This run uses the IHP SG13G2 PDK with a modified .lib file. The gates' delay, capacitance and power values were changed, so the results differ from those of the original IHP SG13G2. The other PDK files (.lef, .gds, wire RC) are unchanged.

## config.mk

```make
export PLATFORM = ihp-sg13g2
export DESIGN_NAME = ccc_apb_cfg_master
export DESIGN_NICKNAME = d
export VERILOG_FILES = /design/src/rtl/ccc_apb_cfg_master.sv
export SDC_FILE = /design/constraint.sdc
export NUM_CORES = 1
export LEC_CHECK = 0
export BUFFER_PORTS_ARGS = -buffer_cell sg13g2_buf_2
export CAP_MARGIN = 20
export CORE_MARGIN = 20
export CORE_UTILIZATION = 25
export DETAILED_ROUTE_END_ITERATION = 7
export LIB_FILES = /design/modified/sg13g2_stdcell_typ_1p20V_25C.lib
export PLACE_DENSITY = 0.54
export SLEW_MARGIN = 15
export SYNTH_ARGS = -nofsm -noshare
export SYNTH_HDL_FRONTEND = slang
export SYNTH_SLANG_ARGS = --single-unit
```

## constraint.sdc

```tcl
create_clock -name PCLK -period 2.08 [get_ports PCLK]
set_input_delay 0.52 -clock PCLK [delete_from_list [all_inputs] [get_ports PCLK]]
set_output_delay 0.52 -clock PCLK [all_outputs]
set_load 0.02 [all_outputs]
```

## src/rtl/ccc_apb_cfg_master.sv

```systemverilog
// rtl/ccc_apb_cfg_master.sv - APB initiator for the fabric CCC dynamic-reconfiguration port
//
// Purpose:
//   Turns single host commands into APB reads/writes on the CCC configuration
//   port. A write may optionally pulse PLL_ARST_N low and then wait for the
//   synchronised LOCK, with a timeout.
//
// Optional feature macro: CCC_CFG_READBACK_EN
//   Defined:   every write is followed by an APB read of the same address.
//              The read value is returned, and a mismatch with the written data
//              sets rsp_err.
//   Undefined: no readback. rsp_err on a write reports only a lock timeout.
//
// Ports:
//   PCLK, PRESET_N              clock, asynchronous active-low reset
//   cmd_valid / cmd_ready       command handshake (accepted when both high)
//   cmd_write, cmd_relock       1=write / run PLL relock after the write
//   cmd_addr, cmd_wdata         command address / write data
//   rsp_valid                   one-cycle completion pulse
//   rsp_rdata, rsp_err          response data / error, held until next response
//   lock_sync                   LOCK after the synchroniser
//   PSEL, PENABLE, PWRITE       APB controls to the CCC
//   PADDR, PWDATA, PRDATA       APB address / write data / read data
//   BUSY                        CCC busy, stretches the ACCESS phase
//   LOCK                        asynchronous PLL lock from the CCC
//   PLL_ARST_N                  PLL reset to the CCC, active low

module ccc_apb_cfg_master #(
  parameter int ADDR_W       = 6,
  parameter int DATA_W       = 8,
  parameter int ARST_CYCLES  = 16,
  parameter int LOCK_TIMEOUT = 4096,
  parameter int SYNC_STAGES  = 2
) (
  input  logic              PCLK,
  input  logic              PRESET_N,
  input  logic              cmd_valid,
  output logic              cmd_ready,
  input  logic              cmd_write,
  input  logic              cmd_relock,
  input  logic [ADDR_W-1:0] cmd_addr,
  input  logic [DATA_W-1:0] cmd_wdata,
  output logic              rsp_valid,
  output logic [DATA_W-1:0] rsp_rdata,
  output logic              rsp_err,
  output logic              lock_sync,
  output logic              PSEL,
  output logic              PENABLE,
  output logic              PWRITE,
  output logic [ADDR_W-1:0] PADDR,
  output logic [DATA_W-1:0] PWDATA,
  input  logic [DATA_W-1:0] PRDATA,
  input  logic              BUSY,
  input  logic              LOCK,
  output logic              PLL_ARST_N
);

`ifdef CCC_CFG_READBACK_EN
  localparam bit RB_EN = 1'b1;
`else
  localparam bit RB_EN = 1'b0;
`endif

  // One counter serves both ARST and LOCKWAIT, so size it for the larger.
  localparam int CNT_MAX = (ARST_CYCLES > LOCK_TIMEOUT) ? ARST_CYCLES : LOCK_TIMEOUT;
  localparam int CNT_W   = $clog2(CNT_MAX + 1);
  localparam logic [CNT_W-1:0] ARST_LAST = CNT_W'(ARST_CYCLES - 1);
  localparam logic [CNT_W-1:0] LOCK_LAST = CNT_W'(LOCK_TIMEOUT - 1);

  // The RB_* states are only reachable when readback is compiled in.
  typedef enum logic [2:0] {
    S_IDLE,
    S_SETUP,
    S_ACCESS,
    S_RB_SETUP,
    S_RB_ACCESS,
    S_ARST,
    S_LOCKWAIT,
    S_RESP
  } state_t;

  state_t                  r_state;
  state_t                  w_next;
  state_t                  w_after_wr;
  logic                    r_rst_done;
  logic                    r_write;
  logic                    r_relock;
  logic [ADDR_W-1:0]       r_addr;
  logic [DATA_W-1:0]       r_wdata;
  logic [DATA_W-1:0]       r_cap;
  logic                    r_err;
  logic [CNT_W-1:0]        r_cnt;
  logic [SYNC_STAGES-1:0]  r_sync;
  logic [DATA_W-1:0]       r_rsp_rdata;
  logic                    r_rsp_err;

  logic                    w_accept;
  logic                    w_capture;
  logic                    w_timeout;
  logic                    w_rb_mismatch;
  logic                    w_err_now;
  logic [DATA_W-1:0]       w_cap_now;

  assign w_accept   = cmd_valid && cmd_ready;
  assign w_after_wr = r_relock ? S_ARST : S_RESP;
  assign w_capture  = ((r_state == S_ACCESS) || (r_state == S_RB_ACCESS)) && !BUSY;
  // Data/error as they will be once the current cycle completes; loaded into
  // the response registers on entry to RESP so they hold between responses.
  assign w_cap_now  = w_capture ? PRDATA : r_cap;
  assign w_err_now  = r_err || w_rb_mismatch || w_timeout;

  always_comb begin
    w_next        = r_state;
    w_timeout     = 1'b0;
    w_rb_mismatch = 1'b0;
    case (r_state)
      S_IDLE:      if (w_accept) w_next = S_SETUP;
      S_SETUP:     w_next = S_ACCESS;
      S_ACCESS: begin
        if (!BUSY) begin
          if (r_write) w_next = RB_EN ? S_RB_SETUP : w_after_wr;
          else         w_next = S_RESP;
        end
      end
      S_RB_SETUP:  w_next = S_RB_ACCESS;
      S_RB_ACCESS: begin
        if (!BUSY) begin
          w_next        = w_after_wr;
          w_rb_mismatch = (PRDATA != r_wdata);
        end
      end
      S_ARST:      if (r_cnt == ARST_LAST) w_next = S_LOCKWAIT;
      S_LOCKWAIT: begin
        // Lock takes priority over a timeout on the same cycle.
        if (lock_sync) begin
          w_next = S_RESP;
        end else if (r_cnt == LOCK_LAST) begin
          w_next    = S_RESP;
          w_timeout = 1'b1;
        end
      end
      S_RESP:      w_next = S_IDLE;
      default:     w_next = S_IDLE;
    endcase
  end

  always_ff @(posedge PCLK or negedge PRESET_N) begin
    if (!PRESET_N) begin
      r_state     <= S_IDLE;
      r_rst_done  <= 1'b0;
      r_write     <= 1'b0;
      r_relock    <= 1'b0;
      r_addr      <= '0;
      r_wdata     <= '0;
      r_cap       <= '0;
      r_err       <= 1'b0;
      r_cnt       <= '0;
      r_sync      <= '0;
      r_rsp_rdata <= '0;
      r_rsp_err   <= 1'b0;
    end else begin
      r_state    <= w_next;
      r_rst_done <= 1'b1;
      r_sync     <= {r_sync[SYNC_STAGES-2:0], LOCK};

      if (w_accept) begin
        r_write  <= cmd_write;
        r_relock <= cmd_write && cmd_relock;
        r_addr   <= cmd_addr;
        r_wdata  <= cmd_wdata;
        r_err    <= 1'b0;
      end else if (w_rb_mismatch) begin
        r_err <= 1'b1;
      end

      if (w_capture) r_cap <= PRDATA;

      // Counter restarts at 0 on every state change.
      if (w_next != r_state) begin
        r_cnt <= '0;
      end else if ((r_state == S_ARST) || (r_state == S_LOCKWAIT)) begin
        r_cnt <= r_cnt + CNT_W'(1);
      end

      if ((w_next == S_RESP) && (r_state != S_RESP)) begin
        r_rsp_rdata <= w_cap_now;
        r_rsp_err   <= w_err_now;
      end
    end
  end

  assign cmd_ready  = (r_state == S_IDLE) && r_rst_done;
  assign PSEL       = (r_state == S_SETUP) || (r_state == S_ACCESS) ||
                      (r_state == S_RB_SETUP) || (r_state == S_RB_ACCESS);
  assign PENABLE    = (r_state == S_ACCESS) || (r_state == S_RB_ACCESS);
  assign PWRITE     = r_write && ((r_state == S_SETUP) || (r_state == S_ACCESS));
  assign PADDR      = r_addr;
  assign PWDATA     = r_wdata;
  assign PLL_ARST_N = (r_state != S_ARST);
  assign rsp_valid  = (r_state == S_RESP);
  assign rsp_rdata  = r_rsp_rdata;
  assign rsp_err    = r_rsp_err;
  assign lock_sync  = r_sync[SYNC_STAGES-1];

endmodule

```

## ihp-sg13g2_excerpts/config.mk

```make
# Some lines of ihp-sg13g2/config.mk
# A value set with ?= is a default, which the design's own settings replace.
export DONT_USE_CELLS += \
sg13g2_lgcp_1 \
sg13g2_sighold \
sg13g2_slgcp_1 \
sg13g2_dfrbp_2
export MIN_ROUTING_LAYER    ?= Metal2
export MAX_ROUTING_LAYER    ?= Metal5
```

## ihp-sg13g2_excerpts/tech.lef

```lef
# Some lines of ihp-sg13g2/lef/sg13g2_tech.lef
LAYER Metal1
  TYPE ROUTING ;
  DIRECTION HORIZONTAL ;
  PITCH 0.42 ;
  WIDTH 0.16 ;
END Metal1
LAYER Metal2
  TYPE ROUTING ;
  DIRECTION VERTICAL ;
  PITCH 0.48 ;
  WIDTH 0.20 ;
END Metal2
LAYER Metal3
  TYPE ROUTING ;
  DIRECTION HORIZONTAL ;
  PITCH 0.42 ;
  WIDTH 0.20 ;
END Metal3
LAYER Metal4
  TYPE ROUTING ;
  DIRECTION VERTICAL ;
  PITCH 0.48 ;
  WIDTH 0.20 ;
END Metal4
LAYER Metal5
  TYPE ROUTING ;
  DIRECTION HORIZONTAL ;
  PITCH 0.42 ;
  WIDTH 0.20 ;
END Metal5
# Some lines of ihp-sg13g2/lef/sg13g2_stdcell.lef
SITE CoreSite
  CLASS CORE ;
  SIZE 0.48 BY 3.78 ;
END CoreSite
```

## ihp-sg13g2_excerpts/setRC.tcl

```tcl
# Some lines of ihp-sg13g2/setRC.tcl
# Resistance in kohm and capacitance in pF, per um of wire. Final timing uses extracted values instead.
set_layer_rc -layer Metal2 -resistance 2.53519E-03 -capacitance 1.69121E-04
set_layer_rc -layer Metal3 -resistance 1.54329E-03 -capacitance 1.82832E-04
set_layer_rc -layer Metal4 -resistance 6.31424E-04 -capacitance 1.66454E-04
set_layer_rc -layer Metal5 -resistance 6.84051E-04 -capacitance 8.57431E-05
set_wire_rc -signal -resistance 2.07259E-03 -capacitance 1.73072E-04
set_wire_rc -clock -resistance 2.48603E-03 -capacitance 1.44812E-04
```

## ihp-sg13g2_excerpts/modified/cells.lib

```liberty
/* modified .lib (not the original values) */
/* Excerpt of the modified library that the flow read. Cells: for some kinds of gate, the type with
   the most total area after synthesis (run 1). Some cells of the worst setup path after layout (run
   1) are included. Some of that path's arcs have their delay table, with only the index points near
   the path's slews and loads. Of an arc's conditions, only those that set its delay on the path are
   kept. Further tables are examples, with their first few index points only. Everything else is
   left out. */
/* /design/modified/sg13g2_stdcell_typ_1p20V_25C.lib (modified) */
library (sg13g2_stdcell_typ_1p20V_25C) {
  delay_model : table_lookup;
  capacitive_load_unit (1,pf);
  leakage_power_unit : "1pW";
  time_unit : "1ns";
  voltage_unit : "1V";
  nom_voltage : 1.2;
  power_lut_template (POWER_7x7ds1) {
    variable_1 : input_transition_time;
    variable_2 : total_output_net_capacitance;
  }
  lu_table_template (TIMING_DELAY_7x7ds1) {
    variable_1 : input_net_transition;
    variable_2 : total_output_net_capacitance;
  }
  power_lut_template (passive_POWER_7x1ds1) {
    variable_1 : input_transition_time;
  }
  cell (sg13g2_a21oi_1) {
    area : 9.072;
    cell_leakage_power : 72.1205;
    pin (Y) {
      direction : "output";
      function : "!((A1*A2)+B1)";
      max_capacitance : 0.3;
    }
    pin (A1) {
      direction : "input";
      capacitance : 0.00316462;
    }
    pin (A2) {
      direction : "input";
      capacitance : 0.00320196;
    }
    pin (B1) {
      direction : "input";
      capacitance : 0.0030222;
    }
  }
  cell (sg13g2_a21oi_2) {
    area : 14.5152;
    pin (Y) {
      direction : "output";
      function : "!((A1*A2)+B1)";
      max_capacitance : 0.6;
      timing () {
        related_pin : "A1";
        timing_sense : negative_unate;
        timing_type : combinational;
        cell_rise (TIMING_DELAY_7x7ds1) {
          index_1 ("0.0966, 0.174, 0.3294");
          index_2 ("0.001, 0.0468");
          values ( \
            "0.10162, 0.318448", \
            "0.121162, 0.359412", \
            "0.143735, 0.431413" \
          );
        }
      }
    }
    pin (A1) {
      direction : "input";
      capacitance : 0.00610369;
    }
    pin (A2) {
      direction : "input";
      capacitance : 0.00638429;
    }
    pin (B1) {
      direction : "input";
      capacitance : 0.00592212;
    }
  }
  cell (sg13g2_and2_1) {
    area : 9.072;
    cell_leakage_power : 74.3094;
    pin (X) {
      direction : "output";
      function : "(A*B)";
      max_capacitance : 0.3;
    }
    pin (A) {
      direction : "input";
      capacitance : 0.00264426;
    }
    pin (B) {
      direction : "input";
      capacitance : 0.00263756;
    }
  }
  cell (sg13g2_and3_1) {
    area : 12.7008;
    pin (X) {
      direction : "output";
      function : "(A*B*C)";
      max_capacitance : 0.3;
      timing () {
        related_pin : "C";
        timing_sense : positive_unate;
        timing_type : combinational;
        cell_rise (TIMING_DELAY_7x7ds1) {
          index_1 ("0.0186, 0.0966");
          index_2 ("0.001, 0.0234");
          values ( \
            "0.171953, 0.297801", \
            "0.22044, 0.347378" \
          );
        }
      }
    }
    pin (A) {
      direction : "input";
      capacitance : 0.00263715;
    }
    pin (B) {
      direction : "input";
      capacitance : 0.00261499;
    }
    pin (C) {
      direction : "input";
      capacitance : 0.00262338;
    }
  }
  cell (sg13g2_buf_1) {
    area : 7.2576;
    cell_leakage_power : 88.2536;
    pin (X) {
      direction : "output";
      function : "A";
      max_capacitance : 0.3;
    }
    pin (A) {
      direction : "input";
      capacitance : 0.00201442;
    }
  }
  cell (sg13g2_buf_8) {
    area : 23.5872;
    pin (X) {
      direction : "output";
      function : "A";
      max_capacitance : 2.4;
      timing () {
        related_pin : "A";
        timing_sense : positive_unate;
        timing_type : combinational;
        cell_rise (TIMING_DELAY_7x7ds1) {
          index_1 ("0.0186, 0.0966, 0.174");
          index_2 ("0.001, 0.1872");
          values ( \
            "0.0541943, 0.12485", \
            "0.0908681, 0.162664", \
            "0.114728, 0.188428" \
          );
        }
      }
    }
    pin (A) {
      direction : "input";
      capacitance : 0.00762354;
    }
  }
  cell (sg13g2_dfrbpq_1) {
    area : 48.9888;
    cell_leakage_power : 229.732;
    pin (Q) {
      direction : "output";
      function : "IQ";
      max_capacitance : 0.3;
    }
    pin (CLK) {
      direction : "input";
      capacitance : 0.00285277;
      internal_power () {
        rise_power (passive_POWER_7x1ds1) {
          index_1 ("0.0186, 0.0966");
          values ( \
            "0.00872697, 0.0084218" \
          );
        }
      }
    }
    pin (D) {
      direction : "input";
      capacitance : 0.00146221;
    }
    pin (RESET_B) {
      direction : "input";
      capacitance : 0.00523926;
    }
    ff (IQ,IQN) {
      clear : "RESET_B'";
      clocked_on : "CLK";
      next_state : "D";
    }
  }
  cell (sg13g2_dfrbpq_2) {
    area : 50.8032;
    pin (Q) {
      direction : "output";
      function : "IQ";
      max_capacitance : 0.6;
      timing () {
        related_pin : "CLK";
        timing_sense : non_unate;
        timing_type : rising_edge;
        cell_rise (TIMING_DELAY_7x7ds1) {
          index_1 ("0.0186, 0.0966");
          index_2 ("0.001, 0.0468, 0.078");
          values ( \
            "0.247869, 0.354083, 0.41855", \
            "0.303441, 0.409642, 0.47406" \
          );
        }
      }
    }
    pin (CLK) {
      direction : "input";
      capacitance : 0.00286243;
    }
    pin (D) {
      direction : "input";
      capacitance : 0.00146598;
    }
    pin (RESET_B) {
      direction : "input";
      capacitance : 0.00528464;
    }
    ff (IQ,IQN) {
      clear : "RESET_B'";
      clocked_on : "CLK";
      next_state : "D";
    }
  }
  cell (sg13g2_inv_1) {
    area : 5.4432;
    cell_leakage_power : 42.2121;
    pin (Y) {
      direction : "output";
      function : "!(A)";
      max_capacitance : 0.3;
      timing () {
        related_pin : "A";
        timing_sense : negative_unate;
        timing_type : combinational;
        cell_rise (TIMING_DELAY_7x7ds1) {
          index_1 ("0.0186, 0.0966");
          index_2 ("0.001, 0.0234");
          values ( \
            "0.0333148, 0.137533", \
            "0.0645301, 0.206354" \
          );
        }
      }
    }
    pin (A) {
      direction : "input";
      capacitance : 0.00283878;
    }
  }
  cell (sg13g2_mux2_1) {
    area : 18.144;
    cell_leakage_power : 165.047;
    pin (X) {
      direction : "output";
      function : "(!S*A0)+(S*A1)";
      max_capacitance : 0.3;
      timing () {
        related_pin : "S";
        timing_sense : negative_unate;
        timing_type : combinational;
        when : "(A0 * !A1)";
        cell_fall (TIMING_DELAY_7x7ds1) {
          index_1 ("0.0186, 0.0966");
          index_2 ("0.001, 0.0234");
          values ( \
            "0.234246, 0.345916", \
            "0.290666, 0.402215" \
          );
        }
      }
      internal_power () {
        related_pin : "S";
        rise_power (POWER_7x7ds1) {
          index_1 ("0.0186, 0.0966");
          index_2 ("0.001, 0.0234");
          values ( \
            "0.00880447, 0.00917365", \
            "0.00871587, 0.00906633" \
          );
        }
      }
    }
    pin (A0) {
      direction : "input";
      capacitance : 0.00197419;
    }
    pin (A1) {
      direction : "input";
      capacitance : 0.00204807;
    }
    pin (S) {
      direction : "input";
      capacitance : 0.00358572;
    }
  }
  cell (sg13g2_nand2_1) {
    area : 7.2576;
    cell_leakage_power : 43.0602;
    pin (Y) {
      direction : "output";
      function : "!(A*B)";
      max_capacitance : 0.3;
      timing () {
        related_pin : "A";
        timing_sense : negative_unate;
        timing_type : combinational;
        cell_rise (TIMING_DELAY_7x7ds1) {
          index_1 ("0.0186, 0.0966");
          index_2 ("0.001, 0.0234");
          values ( \
            "0.0299878, 0.114656", \
            "0.0576914, 0.170957" \
          );
        }
      }
      internal_power () {
        related_pin : "B";
        rise_power (POWER_7x7ds1) {
          index_1 ("0.0186, 0.0966, 0.174");
          index_2 ("0.001, 0.0234, 0.039");
          values ( \
            "0.00132352, 0.00142363, 0.00140688", \
            "0.00122002, 0.00133127, 0.00133479", \
            "0.00129895, 0.00128942, 0.0013146" \
          );
        }
      }
    }
    pin (A) {
      direction : "input";
      capacitance : 0.00230874;
    }
    pin (B) {
      direction : "input";
      capacitance : 0.0023825;
    }
  }
  cell (sg13g2_nor3_1) {
    area : 9.072;
    cell_leakage_power : 43.7387;
    pin (Y) {
      direction : "output";
      function : "!(A+B+C)";
      max_capacitance : 0.3;
      timing () {
        related_pin : "A";
        timing_sense : negative_unate;
        timing_type : combinational;
        cell_rise (TIMING_DELAY_7x7ds1) {
          index_1 ("0.0186, 0.0966, 0.174");
          index_2 ("0.001, 0.0234, 0.039");
          values ( \
            "0.112079, 0.402379, 0.601727", \
            "0.149416, 0.442357, 0.64233", \
            "0.172092, 0.474037, 0.674323" \
          );
        }
      }
    }
    pin (A) {
      direction : "input";
      capacitance : 0.00301098;
    }
    pin (B) {
      direction : "input";
      capacitance : 0.00302226;
    }
    pin (C) {
      direction : "input";
      capacitance : 0.00289876;
    }
  }
  cell (sg13g2_o21ai_1) {
    area : 9.072;
    cell_leakage_power : 83.5824;
    pin (Y) {
      direction : "output";
      function : "!((A1+A2)*B1)";
      max_capacitance : 0.3;
      timing () {
        related_pin : "A2";
        timing_sense : negative_unate;
        timing_type : combinational;
        cell_fall (TIMING_DELAY_7x7ds1) {
          index_1 ("0.0186, 0.0966");
          index_2 ("0.001, 0.0234");
          values ( \
            "0.0703871, 0.239275", \
            "0.111992, 0.302046" \
          );
        }
      }
    }
    pin (A1) {
      direction : "input";
      capacitance : 0.00276467;
    }
    pin (A2) {
      direction : "input";
      capacitance : 0.00273929;
    }
    pin (B1) {
      direction : "input";
      capacitance : 0.0026319;
    }
  }
  cell (sg13g2_or2_1) {
    area : 9.072;
    cell_leakage_power : 60.8944;
    pin (X) {
      direction : "output";
      function : "(A+B)";
      max_capacitance : 0.3;
      timing () {
        related_pin : "A";
        timing_sense : positive_unate;
        timing_type : combinational;
        cell_rise (TIMING_DELAY_7x7ds1) {
          index_1 ("0.0186, 0.0966, 0.174");
          index_2 ("0.001, 0.0234");
          values ( \
            "0.0586214, 0.127235", \
            "0.0972716, 0.166429", \
            "0.122197, 0.192259" \
          );
        }
      }
    }
    pin (A) {
      direction : "input";
      capacitance : 0.00261688;
    }
    pin (B) {
      direction : "input";
      capacitance : 0.00243495;
    }
  }
  cell (sg13g2_tiehi) {
    area : 7.2576;
    cell_leakage_power : 33.0977;
    pin (L_HI) {
      direction : "output";
      function : "1";
    }
  }
  cell (sg13g2_xor2_1) {
    area : 14.5152;
    cell_leakage_power : 118.283;
    pin (X) {
      direction : "output";
      function : "(A^B)";
      max_capacitance : 0.3;
      timing () {
        related_pin : "A";
        timing_sense : non_unate;
        timing_type : combinational;
        cell_rise (TIMING_DELAY_7x7ds1) {
          index_1 ("0.0186, 0.0966");
          index_2 ("0.001, 0.0234, 0.039");
          values ( \
            "0.060488, 0.196387, 0.289464", \
            "0.0899598, 0.23048, 0.32386" \
          );
        }
      }
    }
    pin (A) {
      direction : "input";
      capacitance : 0.00580272;
    }
    pin (B) {
      direction : "input";
      capacitance : 0.00518697;
    }
  }
}
```

(results with the modified .lib)
Cells and area after synthesis (run 1), for the excerpt's cell types.
Instances and area: dfrbpq_1 (count 53, total area 2596.4 µm²); mux2_1 (count 24, total area 435.5 µm²); nand2_1 (count 27, total area 196.0 µm²); o21ai_1 (count 19, total area 172.4 µm²); xor2_1 (count 8, total area 116.1 µm²); nor3_1 (count 11, total area 99.8 µm²); a21oi_1 (count 9, total area 81.6 µm²); and2_1 (count 7, total area 63.5 µm²); buf_1 (count 7, total area 50.8 µm²); inv_1 (count 8, total area 43.5 µm²); and3_1 (count 2, total area 25.4 µm²); buf_8 (count 1, total area 23.6 µm²); or2_1 (count 2, total area 18.1 µm²); a21oi_2 (count 1, total area 14.5 µm²); tiehi (count 1, total area 7.3 µm²); other types (17) (count 56, total area 678.5 µm²); all cells (count 236, total area 4623.0 µm²).

Cell delays on the worst setup path of the routed design (run 1). Extracted parasitics: loads include the wires, and delays are computed at the effective capacitance, not at the whole load.

Path type: reg-to-reg. Launch clock arrival: 0.2161 ns.

Arc by arc: dfrbpq_2 (arc CLK->Q, edges rise->rise, input wire delay 0.0000 ns, input transition 0.0479 ns, output load 0.0068 pF, cell delay 0.2821 ns, output arrival 0.4982 ns); and4_2 (arc D->X, edges rise->rise, input wire delay 0.0001 ns, input transition 0.0432 ns, output load 0.0084 pF, cell delay 0.3223 ns, output arrival 0.8206 ns); and3_1 (arc C->X, edges rise->rise, input wire delay 0.0001 ns, input transition 0.0860 ns, output load 0.0076 pF, cell delay 0.2511 ns, output arrival 1.0717 ns); and4_2 (arc A->X, edges rise->rise, input wire delay 0.0001 ns, input transition 0.0831 ns, output load 0.0074 pF, cell delay 0.3049 ns, output arrival 1.3767 ns); o21ai_1 (arc A2->Y, edges rise->fall, input wire delay 0.0000 ns, input transition 0.0839 ns, output load 0.0097 pF, cell delay 0.1780 ns, output arrival 1.5547 ns); a21oi_2 (arc A1->Y, edges fall->rise, input wire delay 0.0001 ns, input transition 0.1424 ns, output load 0.0114 pF, cell delay 0.1651 ns, output arrival 1.7199 ns); buf_8 (arc A->X, edges rise->rise, input wire delay 0.0001 ns, input transition 0.1338 ns, output load 0.0451 pF, cell delay 0.1193 ns, output arrival 1.8394 ns); mux2_1 (arc S->X, edges rise->fall, input wire delay 0.0006 ns, input transition 0.0379 ns, output load 0.0039 pF, cell delay 0.2626 ns, output arrival 2.1026 ns).

Arrival time: 2.1027 ns. Data required time: 2.1137 ns. Path slack: 0.0110 ns.

(results with the modified .lib)
==> results of run 1 <==
## sequential cells by signal, indices dropped and copies added (netlist names)
| register | cells |
|---|---|
| PADDR | 6 |
| PWDATA | 8 |
| r_cap | 8 |
| r_cnt | 13 |
| r_err | 1 |
| r_relock | 1 |
| r_rst_done | 1 |
| r_state | 3 |
| r_sync | 2 |
| r_write | 1 |
| rsp_err | 1 |
| rsp_rdata | 8 |
## area by class of cell
type / instances / area (µm²) / area share (%)
Tie cell: 1 / 7.26 / 0.127
Inverter: 8 / 43.5 / 0.764
Sequential cell: 53 / 2610 / 45.7
Clock buffer: 13 / 160 / 2.80
Clock inverter: 3 / 16.3 / 0.286
Multi-Input combinational cell: 164 / 1890 / 33.1
Timing Repair Buffer: 115 / 980 / 17.2
## per-stage QoR
step                      cells  setup TNS (ps)  cell area [µm²]  power, mW  util (%)
after floorplan             236            -909             4640       2.34         -
after global placement      332               0             5440       2.76      30.4
after detailed placement    332           -6.60             5440       2.77      30.4
after CTS                   350               0             5630       3.15      31.4
after global routing        357            -644             5700       3.34      31.8
final                       357               0             5700       3.12      31.8
## cell usage in the layout, fill, tap and decap left out
cell type / count
mux2_2: 8
nand3_1: 4
or2_1: 2
dfrbpq_2: 5
a21oi_2: 2
dfrbpq_1: 48
buf_4: 9
nand2_1: 27
a221oi_1: 1
and4_1: 1
a21oi_1: 8
nor4_2: 1
nor2_1: 7
nand4_1: 4
nor3_1: 11
nor4_1: 3
mux2_1: 24
inv_1: 11
buf_8: 2
xor2_1: 8
buf_1: 55
a22oi_1: 3
o21ai_1: 19
nand3b_1: 3
nand2b_1: 7
nor3_2: 1
a21o_1: 1
and3_1: 2
and2_1: 7
and4_2: 2
xnor2_1: 3
nor2b_1: 4
tiehi: 1
or2_2: 1
buf_2: 62
## logic make-up after synthesis
kind of cell,Yosys count,synth area share [%]
muxes,32,12.9
buffers and inverters,18,3.18
DFF,53,56.2
other,1,0.157
xor gates and xnor gates,11,3.45
and+or+nand+nor,87,17.1
AOI/OAI and AO/OA,34,7.10
## power by group
part           switching, mW  internal (mW)  total [mW]
logic                  0.620          0.553        1.17
clock network          0.220          0.137       0.357
registers              0.113           1.48        1.59
total                  0.952           2.17        3.12
## routing by layer
| layer | wire [µm] | up-vias |
|---|---|---|
| Metal5 | 0 | - |
| Metal4 | 44 | 0 |
| Metal3 | 4000 | 12 |
| Metal2 | 4940 | 876 |
| Metal1 | - | 1101 |
## how the worst max path moves through the flow
| stage | cells after the start | end | slack [ps] | from |
|---|---|---|---|---|
| 6_report | 7 | rsp_rdata[1] | 10 | r_cnt[5] |
| 5_1_grt | 7 | rsp_rdata[1] | -90 | r_cnt[3] |
| 4_1_cts | 8 | r_cnt[7] | 3 | r_cnt[5] |
| 3_5_place_dp | 7 | rsp_rdata[5] | -4 | r_cnt[5] |
| 3_3_place_gp | 7 | rsp_rdata[6] | 20 | r_cnt[5] |
| 2_1_floorplan | 7 | rsp_err | -100 | r_cnt[2] |
## repair_timing
item | 4_1_cts | 5_1_grt
resized for setup | 0 | 5
endpoints found under the setup margin | 8 | 20
setup buffers | 2 | 7
pin swaps | 2 | 4
==> reports/metrics.cfg, run 1 <==
[placement]
dp_hpwl_mm = 7.21
preCtsSetupSlack_ps = -4.23
io_buffers = 58
gp_congestion = 0.488

[global_routing]
grt_util_metal3_pct = 6.35
grt.busiest_layer = Metal2
grt_max_degree = 9
grt_pass1_vias = 2069
antenna_found_initial = 0
grt_overflow = 0
grt_util_metal4_pct = 0
grtUsageTotal_pct = 4.01
metal2_usage_pct = 10.1
grt_pass1_wl_mm = 13.9

[floorplan]
taps = 0
start_util_pct = 25.8
die_h_um = 176
dieWidth_um = 176
die_area_um2 = 31000
num_rows = 35
coreArea_um2 = 17900
ioPinCount = 59

[sta]
setup_ws_ps = 11.0
fin_crit_sh_pct = 99.5
slew-limit-headroom_pct = 86.3
worst_pin_slew_ps = 344
finalSetupViolations = 0
drv_slew = 0
post-route-min-period_ps = 2070
max_freq_mhz = 483
hold_ws_ps = 304
hold_viol = 0
finClkSkew_ps = 7.49
rsz0062_at_grt = yes
drv_fanout = 0

[logic_synthesis]
synthFlopType = dfrbpq_1
synth_area_um2 = 4620
synth_area_per_cell_um2 = 19.6
synth_largest_area_cell = dfrbpq_1
synth.most_common_cell = dfrbpq_1
synthTopCellsByCount = 53 x dfrbpq_1, 27 x nand2_1, 24 x mux2_1
netlist.area_leader.share_pct = 56.2
synthCells = 236
post_synth_num_cell_types = 32
seq_area_frac_synth_pct = 56.2
yosysWarnings = 1
ys_seq_elements = 53
synthesis.nets = 265
synth.area.top_cells = dfrbpq_1 56%, mux2_1 9.4%, nand2_1 4.2%, o21ai_1 3.7%, mux2_2 3.5%

[setup_path]
worst-endpoint-required_ps = 2110
path_max_fanout = 8
worst_setup_path_start_kind = flip-flop
slowest_delay_ps = 320
rrSetupSlack_ps = 10
endpoint_kind = flip-flop
cp_slowest_cell = and4_2
crit_chain = and4_2 > and3_1 > and4_2 > o21ai_1 > a21oi_2 > buf_8 > mux2_1
cpMostUsedCell = and4_2
cp.arrival_ps = 2100
r2r_cells = 7
path_class = reg -> reg
path_buf_inv = 1
rr_endpoint = rsp_rdata[1]
critPathTopFamily = simple AND/OR/NAND/NOR gates
r2r_start = r_cnt[5]

[routing]
dr.pass1.iters = 4
ant_nets = 0
drc = 0
wl_mm = 8.99
drt-initial-drc-count = 77
avgRoutedWirePerCell_um = 25.2
vias = 1989
viasPerCell = 5.57

[clock_tree]
path_clk_slew_ps = 50
insertion_delay_ps = 220
cts_tree = done
root_buffer = buf_4
cts_sinks = 53
clock_path_buffers = 2
cts_buffers = 9
htreeDepth = 3
cts_hold_buffers = 0

[min_path]
min_to = r_sync[1]
whs_path_depth = 0
min_from = r_sync[0]
min_path_type = reg -> reg

[finish]
drive_gt1_share_pct = 26.1
layout-area-overhead-vs-synth_pct = 23.3
diodes = 0
fillers = 1201
nets = 381

[pwr]
peakVddDrop_mv = 4.29
power_leakage_nw = 453
power_density_nw_per_um2 = 548

[status]
status = finished clean

[job]
drv_cap = 0

Power figures use the tool's default switching activity.
==> run 2: changes to the inputs <==
--- a/config.mk
+++ b/config.mk
@@ -5,13 +5,14 @@
 export SDC_FILE = /design/constraint.sdc
 export NUM_CORES = 1
 export LEC_CHECK = 0
-export BUFFER_PORTS_ARGS = -buffer_cell sg13g2_buf_2
 export CAP_MARGIN = 20
 export CORE_MARGIN = 20
 export CORE_UTILIZATION = 25
 export DETAILED_ROUTE_END_ITERATION = 7
+export DONT_BUFFER_PORTS = 1
 export LIB_FILES = /design/modified/sg13g2_stdcell_typ_1p20V_25C.lib
-export PLACE_DENSITY = 0.54
+export MAX_ROUTING_LAYER = Metal4
+export PLACE_DENSITY = 0.5
 export SLEW_MARGIN = 15
 export SYNTH_ARGS = -nofsm -noshare
 export SYNTH_HDL_FRONTEND = slang
(results with the modified .lib)
==> reports/metrics.cfg, run 2 (same netlist as run 1, synthesis figures left out) <==
[placement]
dp_hpwl_mm = 6.53  ; -9.4%
gp_congestion = 0.637  ; +30%
preCtsSetupSlack_ps = 0.0862  ; +4.31 ps
placed_cells = 267  ; -20%
io_buffers = 0  ; -100%

[setup_path]
path_class = reg -> reg
r2r_start = r_cnt[5]
cp.arrival_ps = 2100  ; about the same
rr_endpoint = rsp_rdata[1]
worst_setup_path_start_kind = flip-flop
worst-endpoint-required_ps = 2120  ; about the same
path_max_fanout = 8  ; unchanged
r2r_cells = 7  ; unchanged
rrSetupSlack_ps = 10  ; about the same
endpoint_kind = flip-flop

[min_path]
whs_path_depth = 0  ; unchanged
min_path_type = reg -> reg
min_to = r_sync[1]
min_from = r_sync[0]

[finish]
layout_commonest_cell = dfrbpq_1
diodes = 0  ; unchanged
final_cell_mix = 48 x dfrbpq_1, 45 x buf_1, 27 x nand2_1
postLayoutCoreUtil_pct = 28.5  ; -3.3 points
drive_gt1_share_pct = 13.5  ; -13 points
largest_reg_flops = 13  ; unchanged
nets = 312  ; -18%
top_register = r_cnt
layout-area-overhead-vs-synth_pct = 10.6
layout.cells.non_filler = 288  ; -19%

[global_routing]
grt_max_degree = 54  ; +45
grt_pass1_vias = 1910  ; -7.7%
grtUsageTotal_pct = 5.38  ; +1.4 points
grt_pass1_wl_mm = 13.3  ; -4.7%
grt_overflow = 0  ; unchanged
antenna_found_initial = 0  ; unchanged

[sta]
slew-limit-headroom_pct = 84.8  ; -1.5 points
finClkSkew_ps = 8.91  ; +1.42 ps
fin_crit_sh_pct = 99.4  ; about the same
drv_fanout = 0  ; unchanged
rsz0062_at_grt = yes
drv_slew = 0  ; unchanged
setup_ws_ps = 12.5  ; +1.52 ps
hold_viol = 0  ; unchanged
hold_ws_ps = 298  ; -5.94 ps
worst_pin_slew_ps = 382  ; +37.9 ps
post-route-min-period_ps = 2070  ; -1.52 ps
max_freq_mhz = 484  ; about the same
finalSetupViolations = 0  ; unchanged

[clock_tree]
htreeDepth = 3  ; unchanged
cts_buffers = 9  ; unchanged
cts_hold_buffers = 0  ; unchanged
root_buffer = buf_4
path_clk_slew_ps = 50  ; about the same
clock_path_buffers = 2  ; unchanged
insertion_delay_ps = 230  ; about the same
cts_tree = done
cts_sinks = 53  ; unchanged

[floorplan]
die_area_um2 = 31000  ; unchanged
taps = 0  ; unchanged
die_h_um = 176  ; unchanged
dieWidth_um = 176  ; unchanged
num_rows = 35  ; unchanged
start_util_pct = 25.8  ; unchanged
ioPinCount = 59  ; unchanged
coreArea_um2 = 17900  ; unchanged

[routing]
ant_nets = 0  ; unchanged
drt-initial-drc-count = 49  ; -36%
vias = 1821  ; -8.4%
drc = 0  ; unchanged
avgRoutedWirePerCell_um = 30.1  ; +20%
wl_metal2_mm = 4.30  ; -13%
dr_wl_metal3_mm = 4.30  ; +7.5%
wl_mm = 8.67  ; -3.5%
wl_metal4_um = 69  ; +57%
dr.pass1.iters = 4  ; unchanged
viasPerCell = 6.32  ; +13%

[pwr]
fin_total_pwr_mw = 2.99  ; -4.3%
intPower_mw = 2.07  ; -4.8%
power_leakage_nw = 468  ; +3.4%
switchingPower_uw = 924  ; -3.0%
combPwrFrac_pct = 30.0  ; -7.5 points
swShare_pct = 30.9  ; +0.41 points
power_density_nw_per_um2 = 585  ; +6.8%
peakVddDrop_mv = 5.19  ; +21%
seqPwrFrac_pct = 57.8  ; +6.8 points
pwr-share-clk_pct = 12.3  ; +0.9 points

[status]
status = finished clean

[job]
drv_cap = 0  ; unchanged

## run 2: layout make-up
cell class                      instances  area (µm²)
Clock buffer                           13         160
Clock inverter                          3        16.3
Fill cell                            1195       12800
Inverter                                8        43.5
Multi-Input combinational cell        164        1920
Sequential cell                        53        2610
Tie cell                                1        7.26
Timing Repair Buffer                   46         363
## run 2: per-stage QoR
step                area, µm²  setup TNS (ps)
floorplan                4640            -909
global placement         4860               0
detailed placement       4860               0
CTS                      5050               0
global route             5110            -973
finish                   5110               0
## run 2: critical path, cell delays in order, from the launching register on
cell and delay, ps:
dfrbpq_2 280, and4_2 320, and3_1 250, and4_2 310, o21ai_1 180, a21oi_2 160
buf_8 120, mux2_1 260
## run 2: power by group through the flow
stage,registers (mW),clock network [mW],logic (mW)
after floorplan,1.71,0,0.635
after global placement,1.75,0,0.852
after detailed placement,1.75,0,0.864
after CTS,1.74,0.383,0.871
after global routing,1.76,0.420,0.994
final,1.73,0.368,0.895
## run 2: routing by layer
layer	share of wire, %	GRT usage [%]
Metal2	50	8.87
Metal3	50	6.82
Metal4	0.80	0
Metal5	0	-
## run 2: how the worst max path moves through the flow
stage	from	endpoint	slack, ps
after detailed placement	r_cnt[5]	rsp_rdata[1]	0.09
after global routing	r_cnt[5]	rsp_rdata[1]	-110
final	r_cnt[5]	rsp_rdata[1]	10
after global placement	r_cnt[5]	rsp_rdata[6]	20
after floorplan	r_cnt[2]	rsp_err	-100
after CTS	r_cnt[5]	rsp_rdata[1]	7
## run 2: repair_timing
item                                    4_1_cts  5_1_grt
pin swaps                                     2        5
setup buffers                                 1        4
endpoints found under the setup margin        8       16
gates resized for setup                       0        8
==> run 3: changes to the inputs <==
--- a/config.mk
+++ b/config.mk
@@ -6,13 +6,14 @@
 export NUM_CORES = 1
 export LEC_CHECK = 0
 export CAP_MARGIN = 20
-export CORE_MARGIN = 20
+export CORE_MARGIN = 25
 export CORE_UTILIZATION = 25
 export DETAILED_ROUTE_END_ITERATION = 7
 export DONT_BUFFER_PORTS = 1
 export LIB_FILES = /design/modified/sg13g2_stdcell_typ_1p20V_25C.lib
 export MAX_ROUTING_LAYER = Metal4
 export PLACE_DENSITY = 0.5
+export SKIP_LAST_GASP = 1
 export SLEW_MARGIN = 15
 export SYNTH_ARGS = -nofsm -noshare
 export SYNTH_HDL_FRONTEND = slang
(results with the modified .lib)
==> reports/metrics.cfg, run 3 (same netlist as run 1, synthesis figures left out) <==
[status]
status = finished clean

[routing]
dr.pass1.iters = 4  ; unchanged
drt-initial-drc-count = 101  ; +110%
vias = 1722  ; -5.4%
ant_nets = 0  ; unchanged
wl_mm = 8.70  ; +0.28%
drc = 0  ; unchanged
viasPerCell = 6.04  ; -4.4%
avgRoutedWirePerCell_um = 30.5  ; +1.3%

[setup_path]
worst-endpoint-required_ps = 2120  ; about the same
cpMostUsedCell = and4_2
crit_chain = and4_2 > and3_1 > and4_2 > o21ai_1 > a21oi_2 > buf_8 > mux2_1
endpoint_kind = flip-flop
path_buf_inv = 1  ; unchanged
slowest_delay_ps = 320  ; about the same
startpoint = r_cnt[5]
cp.arrival_ps = 2100  ; about the same
path_class = reg -> reg
critPathTopFamily = simple AND/OR/NAND/NOR gates
r2r_start = r_cnt[5]
cp_slowest_cell = and4_2
worst_setup_path_start_kind = flip-flop
path_max_fanout = 8  ; unchanged

[sta]
hold_ws_ps = 299  ; +0.971 ps
hold_viol = 0  ; unchanged
setup_ws_ps = 20.1  ; +7.58 ps
worst_pin_slew_ps = 323  ; -58.9 ps
fin_setup_tns_ps = 0  ; unchanged
slew-limit-headroom_pct = 87.1  ; +2.3 points
finClkSkew_ps = 7.98  ; -0.929 ps
drv_fanout = 0  ; unchanged
finalSetupViolations = 0  ; unchanged
drv_slew = 0  ; unchanged
fin_crit_sh_pct = 99.0  ; -0.36 points
max_freq_mhz = 485  ; +0.37%
post-route-min-period_ps = 2060  ; -7.58 ps
rsz0062_at_grt = yes

[finish]
top_register = r_cnt
largest_reg_flops = 13  ; unchanged
final_cell_mix = 45 x dfrbpq_1, 40 x buf_1, 27 x nand2_1
drive_gt1_share_pct = 13.7  ; +0.14 points
layout_commonest_cell = dfrbpq_1
fillers = 1196  ; +0.084%
diodes = 0  ; unchanged
multi_input_area_um2 = 1890  ; -1.4%
nets = 309  ; -0.96%
finalInstanceArea_um2 = 5070  ; -0.89%
seqCellArea_um2 = 2610  ; +0.21%
layout-area-overhead-vs-synth_pct = 9.58

[pwr]
power_density_nw_per_um2 = 584  ; -0.14%
swShare_pct = 30.5  ; -0.42 points
fin_total_pwr_mw = 2.96  ; -1.0%
combPwrFrac_pct = 28.9  ; -1.1 points
intPower_mw = 2.06  ; -0.42%
pwr-share-clk_pct = 12.3  ; about the same
seqPwrFrac_pct = 58.8  ; +1.0 points
peakVddDrop_mv = 4.65  ; -10%
power_leakage_nw = 468  ; about the same
switchingPower_uw = 902  ; -2.4%

[global_routing]
grtUsageTotal_pct = 4.86  ; -0.52 points
grt_pass1_vias = 1879  ; -1.6%
grt_pass1_wl_mm = 13.1  ; -0.97%
grt_max_degree = 54  ; unchanged
grt_overflow = 0  ; unchanged
antenna_found_initial = 0  ; unchanged

[placement]
gp_congestion = 0.676  ; +6.0%
dpl-instance-area_um2 = 4850  ; -0.19%
preCtsSetupSlack_ps = -16.7  ; -16.8 ps
dp_hpwl_mm = 6.81  ; +4.3%
io_buffers = 0  ; unchanged

[clock_tree]
cts_buffers = 9  ; unchanged
root_buffer = buf_4
cts_tree = done
path_clk_slew_ps = 50  ; about the same
cts_hold_buffers = 0  ; unchanged
insertion_delay_ps = 220  ; about the same
clock_path_buffers = 2  ; unchanged
cts_sinks = 53  ; unchanged
htreeDepth = 3  ; unchanged

[min_path]
min_path_type = reg -> reg
min_from = r_sync[0]

[floorplan]
die_h_um = 186  ; +5.7%
ioPinCount = 59  ; unchanged
start_util_pct = 25.8  ; unchanged
num_rows = 35  ; unchanged
dieWidth_um = 186  ; +5.7%
die_area_um2 = 34600  ; +12%
coreArea_um2 = 17900  ; unchanged
taps = 0  ; unchanged

[job]
drv_cap = 0  ; unchanged

==> run 3: routing by layer <==
layer	up-vias	global-route usage, %	wire [µm]
Metal5	-	-	0
Metal4	0	0	102
Metal3	11	6.08	4340
Metal2	755	8.15	4250
Metal1	956	-	-
==> run 3: path summary, 6_finish.rpt <==
kind	slack (ps)	end	depth (start not counted)
hold / removal	300	r_sync[1]	0
max in group asynchronous	1580	r_cap[4]	0
setup / recovery	20	rsp_rdata[3]	7
hold reg to reg	300	r_sync[1]	0
setup reg to reg	20	rsp_rdata[3]	7
min in group asynchronous	450	r_cnt[7]	0
==> run 3: worst register-to-register path, stage delays in order (launching register included) <==
cell	delay, ps
dfrbpq_2	290
and4_2	320
and3_1	230
and4_2	300
o21ai_1	190
a21oi_2	180
buf_8	120
mux2_1	260
==> run 3: timing repair <==
action                                  in CTS  in global routing
endpoints found under the hold margin        0                  0
resized for setup                            0                  6
endpoints found under the setup margin      10                 20
setup buffers                                0                  3
pin swaps                                    3                  7
==> run 3: stage by stage <==
step	cells	util, %
floorplan	236	-
global placement	266	27.1
detailed placement	266	27.1
CTS	282	28.1
global route	285	28.3
finish	285	28.3
==> run 3: power groups by stage <==
stage	Sequential (mW)	Combinational [mW]	Clock (mW)
after global placement	1.77	0.844	0
after CTS	1.76	0.857	0.383
after global routing	1.79	0.963	0.424
after detailed placement	1.77	0.857	0
final	1.74	0.855	0.365
after floorplan	1.71	0.635	0
==> run 3: area by class of cell <==
class / count / area share, %
clock buffers: 13 / 3.15
clock inverters: 3 / 0.322
inverters: 8 / 0.860
multi-input cells: 164 / 37.3
flip-flops and latches: 53 / 51.5
tie cells: 1 / 0.143
repair buffers: 43 / 6.70
